## src/rtl/fourstate_pkg.sv

```systemverilog
// fourstate_pkg: shared states, item geometry and count record for the lane scanner
package fourstate_pkg;
    typedef enum logic [1:0] {IDLE, SCAN, EMIT, DONE} state_e;
    localparam int LANE_W = 4;
    localparam int WORD_W = 6;
    localparam int N_ITEMS = 7;
    typedef struct packed {
        logic [2:0] idx;
        logic [2:0] width;
        logic [2:0] n0;
        logic [2:0] n1;
        logic [2:0] nx;
        logic [2:0] nz;
    } count_rec_t;
endpackage

```

## src/rtl/fourstate_lane_scanner_if.sv

```systemverilog
// fourstate_lane_scanner_if: per-item count record valid/ready channel
interface fourstate_lane_scanner_if;
    logic out_valid;
    logic out_ready;
    logic [2:0] out_idx;
    logic [2:0] out_width;
    logic [2:0] out_n0;
    logic [2:0] out_n1;
    logic [2:0] out_nx;
    logic [2:0] out_nz;
    modport master (output out_valid, out_idx, out_width, out_n0, out_n1, out_nx, out_nz, input out_ready);
    modport slave (input out_valid, out_idx, out_width, out_n0, out_n1, out_nx, out_nz, output out_ready);
endinterface

```

## src/rtl/fourstate_bit_counter.sv

```systemverilog
// fourstate_bit_counter: classifies the low width bits of a 4-state vector as 0/1/X/Z
module fourstate_bit_counter
    import fourstate_pkg::*;
(
    input  logic [5:0] v,
    input  logic [2:0] width,
    output logic [2:0] n0,
    output logic [2:0] n1,
    output logic [2:0] nx,
    output logic [2:0] nz
);
    // priority order keeps the four counts summing to width even on 2-state simulators
    always_comb begin
        n0 = '0;
        n1 = '0;
        nx = '0;
        nz = '0;
        for (int i = 0; i < WORD_W; i++)
            if (i < int'(width)) begin
                if (v[i] === 1'b0) n0 = n0 + 3'd1;
                else if (v[i] === 1'b1) n1 = n1 + 3'd1;
                else if (v[i] === 1'bx) nx = nx + 3'd1;
                else nz = nz + 3'd1;
            end
    end
endmodule

```

## src/rtl/fourstate_lane_scanner.sv

```systemverilog
// fourstate_lane_scanner: snapshots lanes and words on start, emits one 0/1/X/Z count record
// per item, then pulses done with the saturated unknown-bit total
module fourstate_lane_scanner
    import fourstate_pkg::*;
#(
    parameter int N_LANES = 5,
    parameter int N_WORDS = 2
) (
    input  logic clk,
    input  logic rst,
    input  logic [0:N_LANES-1][4:1][2:2] lanes_in,
    input  logic [1:3][3:2] words_in [2:2+N_WORDS-1][0:0],
    input  logic start,
    input  logic abort,
    output logic busy,
    output logic done,
    output logic [4:0] total_unknown,
    fourstate_lane_scanner_if.master rec
);
    state_e st, nxt;
    logic [0:N_LANES-1][4:1][2:2] lanes_q;
    logic [N_WORDS-1:0][5:0] words_q;
    logic [2:0] idx;
    logic [5:0] acc, nsum;
    logic [5:0] item;
    logic [2:0] width, c0, c1, cx, cz;
    logic hs, last, kill;
    assign hs = rec.out_valid && rec.out_ready;
    assign last = int'(idx) == N_LANES + N_WORDS - 1;
    assign kill = abort && st != IDLE;
    assign busy = st != IDLE;
    assign nsum = acc + 6'(rec.out_nx) + 6'(rec.out_nz);
    always_comb begin
        item = '0;
        for (int i = 0; i < N_LANES; i++)
            if (int'(idx) == i) item = {2'b00, lanes_q[i]};
        for (int i = 0; i < N_WORDS; i++)
            if (int'(idx) == N_LANES + i) item = words_q[i];
        width = int'(idx) < N_LANES ? 3'(LANE_W) : 3'(WORD_W);
    end
    fourstate_bit_counter u_cnt (.v(item), .width(width), .n0(c0), .n1(c1), .nx(cx), .nz(cz));
    always_ff @(posedge clk or posedge rst)
        if (rst) st <= IDLE;
        else st <= nxt;
    always_comb begin
        nxt = st;
        case (st)
            IDLE: nxt = start ? SCAN : IDLE;
            SCAN: nxt = EMIT;
            EMIT: nxt = hs ? (last ? DONE : SCAN) : EMIT;
            DONE: nxt = IDLE;
            default: nxt = IDLE;
        endcase
        if (kill) nxt = IDLE;
    end
    always_ff @(posedge clk or posedge rst)
        if (rst) begin
            lanes_q <= '0;
            words_q <= '0;
            idx <= '0;
            acc <= '0;
            done <= 1'b0;
            total_unknown <= '0;
            rec.out_valid <= 1'b0;
            rec.out_idx <= '0;
            rec.out_width <= '0;
            rec.out_n0 <= '0;
            rec.out_n1 <= '0;
            rec.out_nx <= '0;
            rec.out_nz <= '0;
        end else if (kill) begin
            rec.out_valid <= 1'b0;
            done <= 1'b0;
        end else
            case (st)
                IDLE:
                    if (start) begin
                        lanes_q <= lanes_in;
                        for (int j = 0; j < N_WORDS; j++) words_q[j] <= words_in[2+j][0];
                        idx <= '0;
                        acc <= '0;
                    end
                SCAN: begin
                    rec.out_idx <= idx;
                    rec.out_width <= width;
                    rec.out_n0 <= c0;
                    rec.out_n1 <= c1;
                    rec.out_nx <= cx;
                    rec.out_nz <= cz;
                    rec.out_valid <= 1'b1;
                end
                EMIT:
                    if (hs) begin
                        acc <= nsum;
                        rec.out_valid <= 1'b0;
                        if (last) begin
                            done <= 1'b1;
                            total_unknown <= nsum > 6'd31 ? 5'd31 : nsum[4:0];
                        end else idx <= idx + 3'd1;
                    end
                DONE: done <= 1'b0;
                default: done <= 1'b0;
            endcase
endmodule

```

## src/flat_wrapper.sv

```systemverilog
// flat-port wrapper written by rule: the top's interface ports become plain ports
module fourstate_lane_scanner_flat import fourstate_pkg::*;
#(
    parameter int N_LANES = 5,
    parameter int N_WORDS = 2
)
  (clk, rst, lanes_in, words_in, start, abort, busy, done, total_unknown, rec_out_valid, rec_out_idx, rec_out_width, rec_out_n0, rec_out_n1, rec_out_nx, rec_out_nz, rec_out_ready);
  fourstate_lane_scanner_if rec_i ();
  input  logic clk;
  input  logic rst;
  input  logic [0:N_LANES-1][4:1][2:2] lanes_in;
  input  logic [1:3][3:2] words_in[2:2+N_WORDS-1][0:0];
  input  logic start;
  input  logic abort;
  output logic busy;
  output logic done;
  output logic [4:0] total_unknown;
  output wire logic [$bits(rec_i.out_valid)-1:0] rec_out_valid;
  output wire logic [$bits(rec_i.out_idx)-1:0] rec_out_idx;
  output wire logic [$bits(rec_i.out_width)-1:0] rec_out_width;
  output wire logic [$bits(rec_i.out_n0)-1:0] rec_out_n0;
  output wire logic [$bits(rec_i.out_n1)-1:0] rec_out_n1;
  output wire logic [$bits(rec_i.out_nx)-1:0] rec_out_nx;
  output wire logic [$bits(rec_i.out_nz)-1:0] rec_out_nz;
  input wire logic [$bits(rec_i.out_ready)-1:0] rec_out_ready;
  assign rec_out_valid = rec_i.out_valid;
  assign rec_out_idx = rec_i.out_idx;
  assign rec_out_width = rec_i.out_width;
  assign rec_out_n0 = rec_i.out_n0;
  assign rec_out_n1 = rec_i.out_n1;
  assign rec_out_nx = rec_i.out_nx;
  assign rec_out_nz = rec_i.out_nz;
  assign rec_i.out_ready = rec_out_ready;
  fourstate_lane_scanner #(.N_LANES(N_LANES), .N_WORDS(N_WORDS)) u_core (.clk(clk), .rst(rst), .lanes_in(lanes_in), .words_in(words_in), .start(start), .abort(abort), .busy(busy), .done(done), .total_unknown(total_unknown), .rec(rec_i));
endmodule
```

## config.mk

```make
export PLATFORM = asap7
export DESIGN_NAME = fourstate_lane_scanner_flat
export DESIGN_NICKNAME = d
export VERILOG_FILES = /design/src/rtl/fourstate_pkg.sv /design/src/rtl/fourstate_lane_scanner_if.sv /design/src/rtl/fourstate_bit_counter.sv /design/src/rtl/fourstate_lane_scanner.sv /design/src/flat_wrapper.sv
export SDC_FILE = /design/constraint.sdc
export NUM_CORES = 1
export LEC_CHECK = 0
export ABC_AREA = 1
export BUFFER_PORTS_ARGS = -buffer_cell BUFx4_ASAP7_75t_R
export CAP_MARGIN = 20
export CELL_PAD_IN_SITES_DETAIL_PLACEMENT = 1
export CELL_PAD_IN_SITES_GLOBAL_PLACEMENT = 2
export CORE_MARGIN = 1
export CORE_UTILIZATION = 41
export CORNER = WC
export CTS_CLUSTER_DIAMETER = 25
export CTS_CLUSTER_SIZE = 25
export DETAILED_ROUTE_END_ITERATION = 6
export GPL_TIMING_DRIVEN = 0
export PLACE_DENSITY_LB_ADDON = 0.1
export SYNTH_ARGS = -nofsm -noshare
export SYNTH_HDL_FRONTEND = slang
export SYNTH_SLANG_ARGS = --single-unit
```

## constraint.sdc

```tcl
# times in ps, capacitances in fF
create_clock -name clk -period 1060 [get_ports clk]
set_input_delay 265 -clock clk [delete_from_list [all_inputs] [get_ports clk]]
set_output_delay 265 -clock clk [all_outputs]
set_load 10 [all_outputs]
```

==> results of run 1 <==
through the flow:
step | setup slack (ps) | cell area (µm²)
3_5_place_dp | 445 | 64.8
2_1_floorplan | 486 | 56.2
5_1_grt | 408 | 66.4
6_report | 443 | 66.4
3_3_place_gp | 395 | 64.2
4_1_cts | 443 | 66.4
placed cells by master (no fill, tap or decap), types with 2 or more instances in the layout:
master / n
NAND3x1: 14
NOR3x1: 9
OAI21x1: 15
BUFx8: 2
OA21x2: 5
XOR2x2: 2
INVx3: 2
AOI21x1: 16
INVx1: 49
INVx5: 2
AND2x2: 4
INVx2: 2
NOR2x1: 67
AND3x1: 13
NAND2x2: 7
OR3x1: 7
BUFx2: 20
BUFx4: 64
AO32x1: 3
TIEHIx1: 60
BUFx12f: 5
TIELOx1: 7
DFFASRHQNx1: 60
NOR2x2: 7
AO21x1: 40
NAND2x1: 30
worst paths after layout:
| kind | startpoint | to | slack, ps | cells after the start |
|---|---|---|---|---|
| max | u_core.idx[0] | u_core.rec.out_n0[2] | 443 | 15 |
| min | u_core.rec.out_width[2] | u_core.rec.out_width[2] | 82 | 1 |
| max reg2reg | u_core.idx[0] | u_core.rec.out_n0[2] | 443 | 15 |
| min reg2reg | u_core.rec.out_width[2] | u_core.rec.out_width[2] | 82 | 1 |
| max in group asynchronous | rst | u_core.lanes_q[2] | 726 | 4 |
| min in group asynchronous | rst | u_core.rec.out_n1[1] | 198 | 2 |
area by class of cell:
class	instances	area [µm²]	share of cell area (%)
clock buffers	13	1.55	2.33
repair buffers	57	6.20	9.33
flip-flops and latches	60	22.7	34.2
plain buffers	24	2.55	3.84
clock inverters	1	0.0729	0.110
inverters	55	2.73	4.10
well taps	82	2.39	3.60
multi-input cells	243	25.3	38.1
tie cells	67	2.93	4.41
layer usage:
metal,routed length [µm],track usage [%]
M6,0,0
M7,0,0
M4,62,2.76
M5,47,3.03
M2,429,17.1
M3,500,14.5
registers in the layout, indices dropped and copies added (netlist names):
name,cells
u_core.rec.out_width,2
u_core.st,2
u_core.rec.out_idx,3
u_core.words_q,12
u_core.done,1
u_core.rec.out_n1,2
u_core.rec.out_valid,1
u_core.idx,3
u_core.lanes_q,20
u_core.rec.out_n0,3
u_core.total_unknown,5
u_core.acc,6
report_power, final:
part | internal [µW] | switching [µW] | leakage (µW)
sequential | 73.9 | 16.0 | 0.137
clock | 20.9 | 18.1 | 0.0277
combinational | 75.0 | 116 | 0.512
logic make-up (layout without fill, tap and decap cells):
logic type      after synthesis  count (layout)  synth area share, %
simple gates                161             161                 31.6
flops                        60              60                 42.6
buf+inv                      79             150                 9.84
compound gates               80              80                 15.2
xor+xnor                      2               2                0.601
other cells                   2              67                0.164
critical path: stages, from the launching register on:
cell         delay (ps)
DFFASRHQNx1         107
BUFx12f              44
INVx5                21
NAND3x2              22
NOR2x1               33
NOR2x1               28
NAND2x1              30
NOR2x2               34
OAI21x1              34
NOR2x1               31
OAI21x1              44
OAI21x1              36
XOR2x2               58
NOR2x1               21
AOI21x1              17
OAI21x1              19
==> results.toml, run 1 <==
[synthesis]
syn_inst = 384
ys_types = 29
synthesis.area_um2 = 53.4
ys_top_cells_by_area = "DFFASRHQNx1 (43%), NOR2x1 (11%), AO21x1 (6.6%)"
yosys_warnings = 1
ys_seq_area_share_pct = 42.6
yosysTopAreaCell = "DFFASRHQNx1"
synth_top_area_share_pct = 42.6
synth_seq_cells = 60
synth_commonest_cells = "NOR2x1 (67), DFFASRHQNx1 (60), INVx1 (50)"
syn_avg_cell_area_um2 = 0.139
async_flop_share_pct = 100
synth.most_common_cell = "NOR2x1"
synthFlopType = "DFFASRHQNx1"

[cells_and_area]
n_antenna_cell = 0
layout.nets = 554
post-route-util_pct = 52.9
finalNonFillerCells = 602
n_fill_cell = 900
drive_gt1_share_pct = 24.8
area_delta_synth_final_pct = 24.5

[timing]
clock_skew_ps = 7.66
finalHoldViolations = 0
min_period_ps = 617
tightest_slew_ps = 121
fin_crit_sh_pct = 58.2
whs_ps = 82.3
fmax_mhz = 1620
tns_ps = 0
rsz0062_at_grt = "false"
final_max_slew_viol_count = 0
slew_headroom_pct = 62.2
setup_violations = 0

[drt]
dr.pass1.iters = 3
ant_nets = 0
wirelength_um = 1040
vias = 3533
first_iter_violations = 38
drc = 0
wl_per_cell_um = 1.73
viasPerCell = 5.87

[clocking]
clk_latency_ps = 91
cts.path.max_buffers = 2
postCtsHoldBufs = 0
postCtsResizedCells = 0
cts-root-buf = "BUFx4"
h-tree-depth = 3
cts.reportedPaths.clkPinSlew_ps = 32
clkSinkCount = 60
post_cts.repair.setup_buffers = 0
numCtsBuffers = 9
cts_tree = "built"

[place]
dp_hpwl_um = 845
place.gp.congestion = 0.534
dp_cells = 588
io_buffers = 55

[die]
start_util_pct = 42.5
die_y_um = 13.4
core-area_um2 = 126
rows = 41
dieArea_um2 = 180
die_w_um = 13.4
pin_count = 63

[pwr]
vdd_drop_max_uv = 1250
powerDensity_nw_per_um2 = 4820
p_leak_uw = 0.677
power.total_uw = 320

[setup_path]
critPathMaxFanout = 8
startpoint_type = "flop"
arrival_ps = 675
end_kind = "flop"
cp.required_ps = 1118
path_class = "flop to flop"

[global_route]
grt.overflow.total = 0
grt_max_degree = 24
grt_pass1_vias = 3476
grt_usage_pct = 7.57
grt_pass1_wl_um = 1710

[min_path]
hp-class = "flop to flop"

[job]
maxCapViolCount = 0

[outcome]
status = "complete, no violations"
(Power assumes the default switching activity.)
==> inputs of run 2 (changes only) <==
ABC_AREA = 0   (was 1)
CORE_UTILIZATION = 38   (was 41)
clock period = 630 ps   (was 1060 ps; I/O delays follow)
==> results.toml, run 2 <==
[outcome]
status = "complete, no violations"

[synthesis]
ys_top_cells_by_area = "DFFASRHQNx1 (47%), NAND2x1 (8.8%), OA21x2 (8.8%)"
synth_seq_cells = 60
synth_top_area_share_pct = 46.8
yosysTopAreaCell = "DFFASRHQNx1"
syn_avg_cell_area_um2 = 0.145
ys_seq_area_share_pct = 46.8
synthesis.area_um2 = 48.6
yosys_warnings = 1
async_flop_share_pct = 100
synthFlopType = "DFFASRHQNx1"
synth.most_common_cell = "DFFASRHQNx1"
syn_inst = 335
ys_types = 38
synth_commonest_cells = "DFFASRHQNx1 (60), NAND2x1 (49), OA21x2 (42)"

[timing]
tightest_slew_ps = 101
fmax_mhz = 1710
min_period_ps = 586
setup_violations = 0
finalHoldViolations = 0
slew_headroom_pct = 68.4
setup_ws_ps = 43.6
tns_ps = 0
final_max_slew_viol_count = 0
rsz0062_at_grt = "false"
fin_crit_sh_pct = 93.1
clock_skew_ps = 5.65

[clocking]
postCtsHoldBufs = 0
postCtsResizedCells = 0
cts_tree = "built"
cts.path.max_buffers = 2
post_cts.repair.setup_buffers = 0
cts-root-buf = "BUFx4"
h-tree-depth = 3
clkSinkCount = 60
clk_latency_ps = 89
numCtsBuffers = 9
cts.reportedPaths.clkPinSlew_ps = 31

[cells_and_area]
reg_top3 = "u_core.lanes_q x20, u_core.words_q x12, u_core.acc x6"
n_fill_cell = 872
most-common-layout-cells = "BUFx4 (64), DFFASRHQNx1 (60), TIEHIx1 (60)"
largest_reg_flops = 20
area_delta_synth_final_pct = 27.8
n_antenna_cell = 0
finalNonFillerCells = 555
drive_gt1_share_pct = 38.7
design_area_um2 = 62.2
layout_commonest_cell = "BUFx4"
regMostFlops = "u_core.lanes_q"
layout.nets = 505

[place]
place_ws_ps = 48.8
place.gp.congestion = 0.516
io_buffers = 55
dp_cells = 539
placed_cell_area_um2 = 60.0
dp_hpwl_um = 744

[job]
maxCapViolCount = 0

[global_route]
grt_max_degree = 23
grt_pass1_wl_um = 1570
grt_usage_pct = 6.93
grt.overflow.total = 0
grt_pass1_vias = 3233

[setup_path]
path_class = "flop to flop"
cp.required_ps = 690
rr_worst_depth = 11
end_kind = "flop"
startpoint_type = "flop"
arrival_ps = 647
critPathMaxFanout = 10

[drt]
first_iter_violations = 50
ant_nets = 0
vias = 3285
wl_per_cell_um = 1.73
dr.pass1.iters = 2
drc = 0
viasPerCell = 5.92
wirelength_um = 959

[pwr]
powerDensity_nw_per_um2 = 8590
p_leak_uw = 0.647
power.total_uw = 534
vdd_drop_max_uv = 5330

[die]
rows = 41
die_y_um = 13.3
start_util_pct = 39.1
die_w_um = 13.3
pin_count = 63
core-area_um2 = 124
dieArea_um2 = 177

[min_path]
hold-path-cell-count = 1
hp-class = "flop to flop"
## run 2: metal layers
metal  routed length [µm]  vias up  global-route usage (%)
M7                      0        -                       0
M6                      0        0                       0
M5                     40        0                    3.27
M4                     53       41                    2.04
M3                    452      146                    13.1
M2                    412     1798                    15.9
M1                      -     1300                       -
## run 2: cell type report
cell class / count / area [µm²] / share of cell area [%]
multi-input combinational: 211 / 21.7 / 34.9
tap: 82 / 2.39 / 3.85
inverter: 33 / 1.52 / 2.44
sequential: 60 / 22.7 / 36.6
tie: 67 / 2.93 / 4.71
clock buffer: 15 / 2.08 / 3.35
clock inverter: 1 / 0.0729 / 0.117
timing repair buffer: 57 / 6.11 / 9.83
buffer: 29 / 2.61 / 4.20
## run 2: path summary, 6_finish.rpt
path,start,end,slack (ps)
setup reg to reg,u_core.idx[0],u_core.rec.out_n1[1],44
max in group asynchronous,rst,u_core.lanes_q[9],395
setup / recovery,u_core.idx[0],u_core.rec.out_n1[1],44
hold / removal,u_core.rec.out_width[2],u_core.rec.out_width[2],81
hold reg to reg,u_core.rec.out_width[2],u_core.rec.out_width[2],81
min in group asynchronous,rst,u_core.lanes_q[16],97
## run 2: per-stage QoR
stage	util (%)	hold WS, ps
global placement	47.8	81.3
global route	50.0	85.5
floorplan	-	78.2
finish	50.0	80.5
CTS	50.0	82.0
detailed placement	48.3	81.4
## run 2: logic make-up (layout without fill, tap and decap cells)
| group | after synthesis | after routing | synth area share (%) |
|---|---|---|---|
| XOR/XNOR | 9 | 9 | 3.06 |
| flip-flops | 60 | 60 | 46.8 |
| adder cells (fa/ha/maj) | 2 | 2 | 0.540 |
| AO/OA/AOI/OAI | 80 | 80 | 18.7 |
| AND/OR/NAND/NOR | 120 | 120 | 22.4 |
| other | 2 | 67 | 0.180 |
| buffers and inverters | 62 | 135 | 8.43 |
## run 2: power by group
| group | leakage, µW | total [µW] | internal [µW] | switching (µW) |
|---|---|---|---|---|
| clock network | 0.0395 | 81.3 | 49.5 | 31.7 |
| registers | 0.151 | 153 | 131 | 22.2 |
| logic | 0.456 | 299 | 145 | 154 |
| total | 0.647 | 534 | 325 | 208 |
## run 2: worst max-delay path, stage by stage (launching register included)
cell         delay [ps]
DFFASRHQNx1         102
BUFx6f               43
BUFx4f               40
NAND2x1              26
OR3x1                29
AND3x1               46
NAND2x1              33
AND2x2               45
OR4x1                58
OA211x2              66
NOR3x1               24
OA31x2               43
==> inputs of run 3 (changes only) <==
CORE_ASPECT_RATIO = 1.1   (was unset)
CORE_UTILIZATION = 39   (was 38)
SYNTH_HIERARCHICAL = 1   (was unset)
SYNTH_MINIMUM_KEEP_SIZE = 0   (was unset)
==> results.toml, run 3 <==
[setup_path]
rr_startpoint = "u_core/idx[2]"
r2r-end = "u_core/rec.out_n0[1]"
rr_worst_depth = 15
critPathMaxFanout = 6
rrSetupSlack_ps = -142
startpoint = "u_core/idx[2]"
startpoint_type = "flop"
arrival_ps = 836
end_kind = "flop"
path_class = "flop to flop"
cp.required_ps = 694
crit_end = "u_core/rec.out_n0[1]"

[synthesis]
ys_top_cells_by_area = "DFFASRHQNx1 (43%), OA21x2 (9.6%), NAND2x1 (9.3%)"
synth.most_common_cell = "DFFASRHQNx1"
async_flop_share_pct = 100
yosys_warnings = 34
yosysTopAreaCell = "DFFASRHQNx1"
ys_types = 44
synthFlopType = "DFFASRHQNx1"
syn_inst = 416
synth_top_area_share_pct = 42.8
ys_seq_area_share_pct = 42.8
syn_avg_cell_area_um2 = 0.143
synth_commonest_cells = "DFFASRHQNx1 (67), NAND2x1 (63), OA21x2 (56)"
synthesis.area_um2 = 59.4
synth_seq_cells = 67

[min_path]
hp-class = "flop to flop"
min_from = "u_core/rec.out_width[2]"

[cells_and_area]
regMostFlops = "u_core/lanes_q"
layout_commonest_cell = "TIEHIx1"
reg_top3 = "u_core/lanes_q x20, u_core/words_q x12, u_core/acc x6"
most-common-layout-cells = "TIEHIx1 (74), BUFx4 (70), DFFASRHQNx1 (67)"
n_antenna_cell = 0
area_delta_synth_final_pct = 27.4
drive_gt1_share_pct = 43.2
layout.nets = 630
largest_reg_flops = 20
finalNonFillerCells = 684

[timing]
fin_crit_sh_pct = 123
slew_headroom_pct = 55.4
whs_ps = 81.8
tns_ps = -403
setup_violations = 5
tightest_slew_ps = 143
finalHoldViolations = 0
setup_ws_ps = -142
final_max_slew_viol_count = 0
clock_skew_ps = 5.89
fmax_mhz = 1300
min_period_ps = 772
rsz0062_at_grt = "true"

[drt]
dr.pass1.iters = 3
wl_m4_um = 72
wl_per_cell_um = 1.79
drc = 0
ant_nets = 0
first_iter_violations = 87
vias = 4107
wirelength_um = 1220
wl_m2_um = 468
viasPerCell = 6.00
m3_length_um = 644

[clocking]
cts.reportedPaths.clkPinSlew_ps = 31
cts_tree = "built"
clkSinkCount = 67
h-tree-depth = 3
cts-root-buf = "BUFx4"
clk_latency_ps = 92
cts.path.max_buffers = 2
numCtsBuffers = 9

[die]
die_y_um = 14.9
pin_count = 63
start_util_pct = 39.9
die_w_um = 13.8
dieArea_um2 = 206
rows = 47
core-area_um2 = 149

[pwr]
power.total_uw = 501
p_leak_uw = 0.815
vdd_drop_max_uv = 1450
powerDensity_nw_per_um2 = 6630

[job]
maxCapViolCount = 0

[place]
place.gp.congestion = 0.512
io_buffers = 61
dp_hpwl_um = 940
place_ws_ps = -184
dp_cells = 653

[global_route]
grt_pass1_vias = 4070
grt_max_degree = 31
grt_pass1_wl_um = 1990
grt.overflow.total = 0
grt_usage_pct = 7.56

[outcome]
violations = "setup timing"
status = "complete, but fails checks"
==> run 3: logic make-up (layout without fill, tap and decap cells) <==
| group | count (synthesis) | in the layout | synth area share (%) |
|---|---|---|---|
| AOI/OAI and AO/OA | 118 | 118 | 22.4 |
| xor gates and xnor gates | 9 | 9 | 2.46 |
| adders and majority gates | 9 | 9 | 2.85 |
| buffers and inverters | 86 | 180 | 10.3 |
| DFF | 67 | 67 | 42.8 |
| other | 3 | 83 | 0.221 |
| and+or+nand+nor | 124 | 124 | 19.0 |
==> run 3: what timing repair did <==
| item | CTS | global route |
|---|---|---|
| setup buffers | 15 | 1 |
| pin swaps | 7 | 4 |
| resized for setup | 8 | 1 |
| hold buffers | 0 | 0 |
| endpoints found under the setup margin | 6 | 6 |
| hold endpoints to repair | 0 | 0 |
==> run 3: metal layers <==
metal	GRT usage [%]	vias to the layer above	part of all wire (%)
M7	0	-	0
M6	0	0	0
M5	2.57	0	3.1
M4	2.58	34	5.9
M3	15.8	149	53
M2	15.9	2319	38
M1	-	1605	-
==> run 3: critical path, cell delays in order (launching register included) <==
cell and delay [ps]:
DFFASRHQNx1 114, INVx2 35, BUFx3 36, OA33x2 60, OA211x2 57, NAND2x1 21
BUFx6f 32, XOR2x2 43, AO222x2 65, AOI21x1 27, FAx1 79, INVx1 22
AND2x2 35, FAx1 66, INVx1 20, OA21x2 32
==> run 3: report_power, final <==
part	leakage, µW	switching, µW	total (µW)	internal (µW)
registers	0.170	21.5	145	124
logic	0.618	151	288	137
clock network	0.0272	34.0	68.5	34.5
total	0.815	206	501	295
==> run 3: area by class of cell <==
class,count,area (µm²)
timing repair buffer,79,8.09
inverter,50,2.45
clock inverter,1,0.0729
multi-input combinational,260,27.8
tie,83,3.63
buffer,36,3.88
tap,94,2.74
sequential,67,25.4
fill,1034,73.1
clock buffer,14,1.55
==> run 3: how the worst min path moves through the flow <==
stage	to	slack [ps]	depth (start not counted)
floorplan	u_core/rec.out_width[2]	78	1
global placement	u_core/rec.out_width[2]	82	1
detailed placement	u_core/rec.out_width[2]	83	1
CTS	u_core/lanes_q[18]	81	2
global route	u_core/lanes_q[18]	77	2
finish	u_core/rec.out_width[2]	82	1
==> run 3: metrics by stage <==
stage	area [µm²]	utilization [%]
floorplan	63.0	-
global route	75.6	50.9
global placement	71.9	48.4
detailed placement	72.6	48.8
finish	75.6	50.9
CTS	75.5	50.8
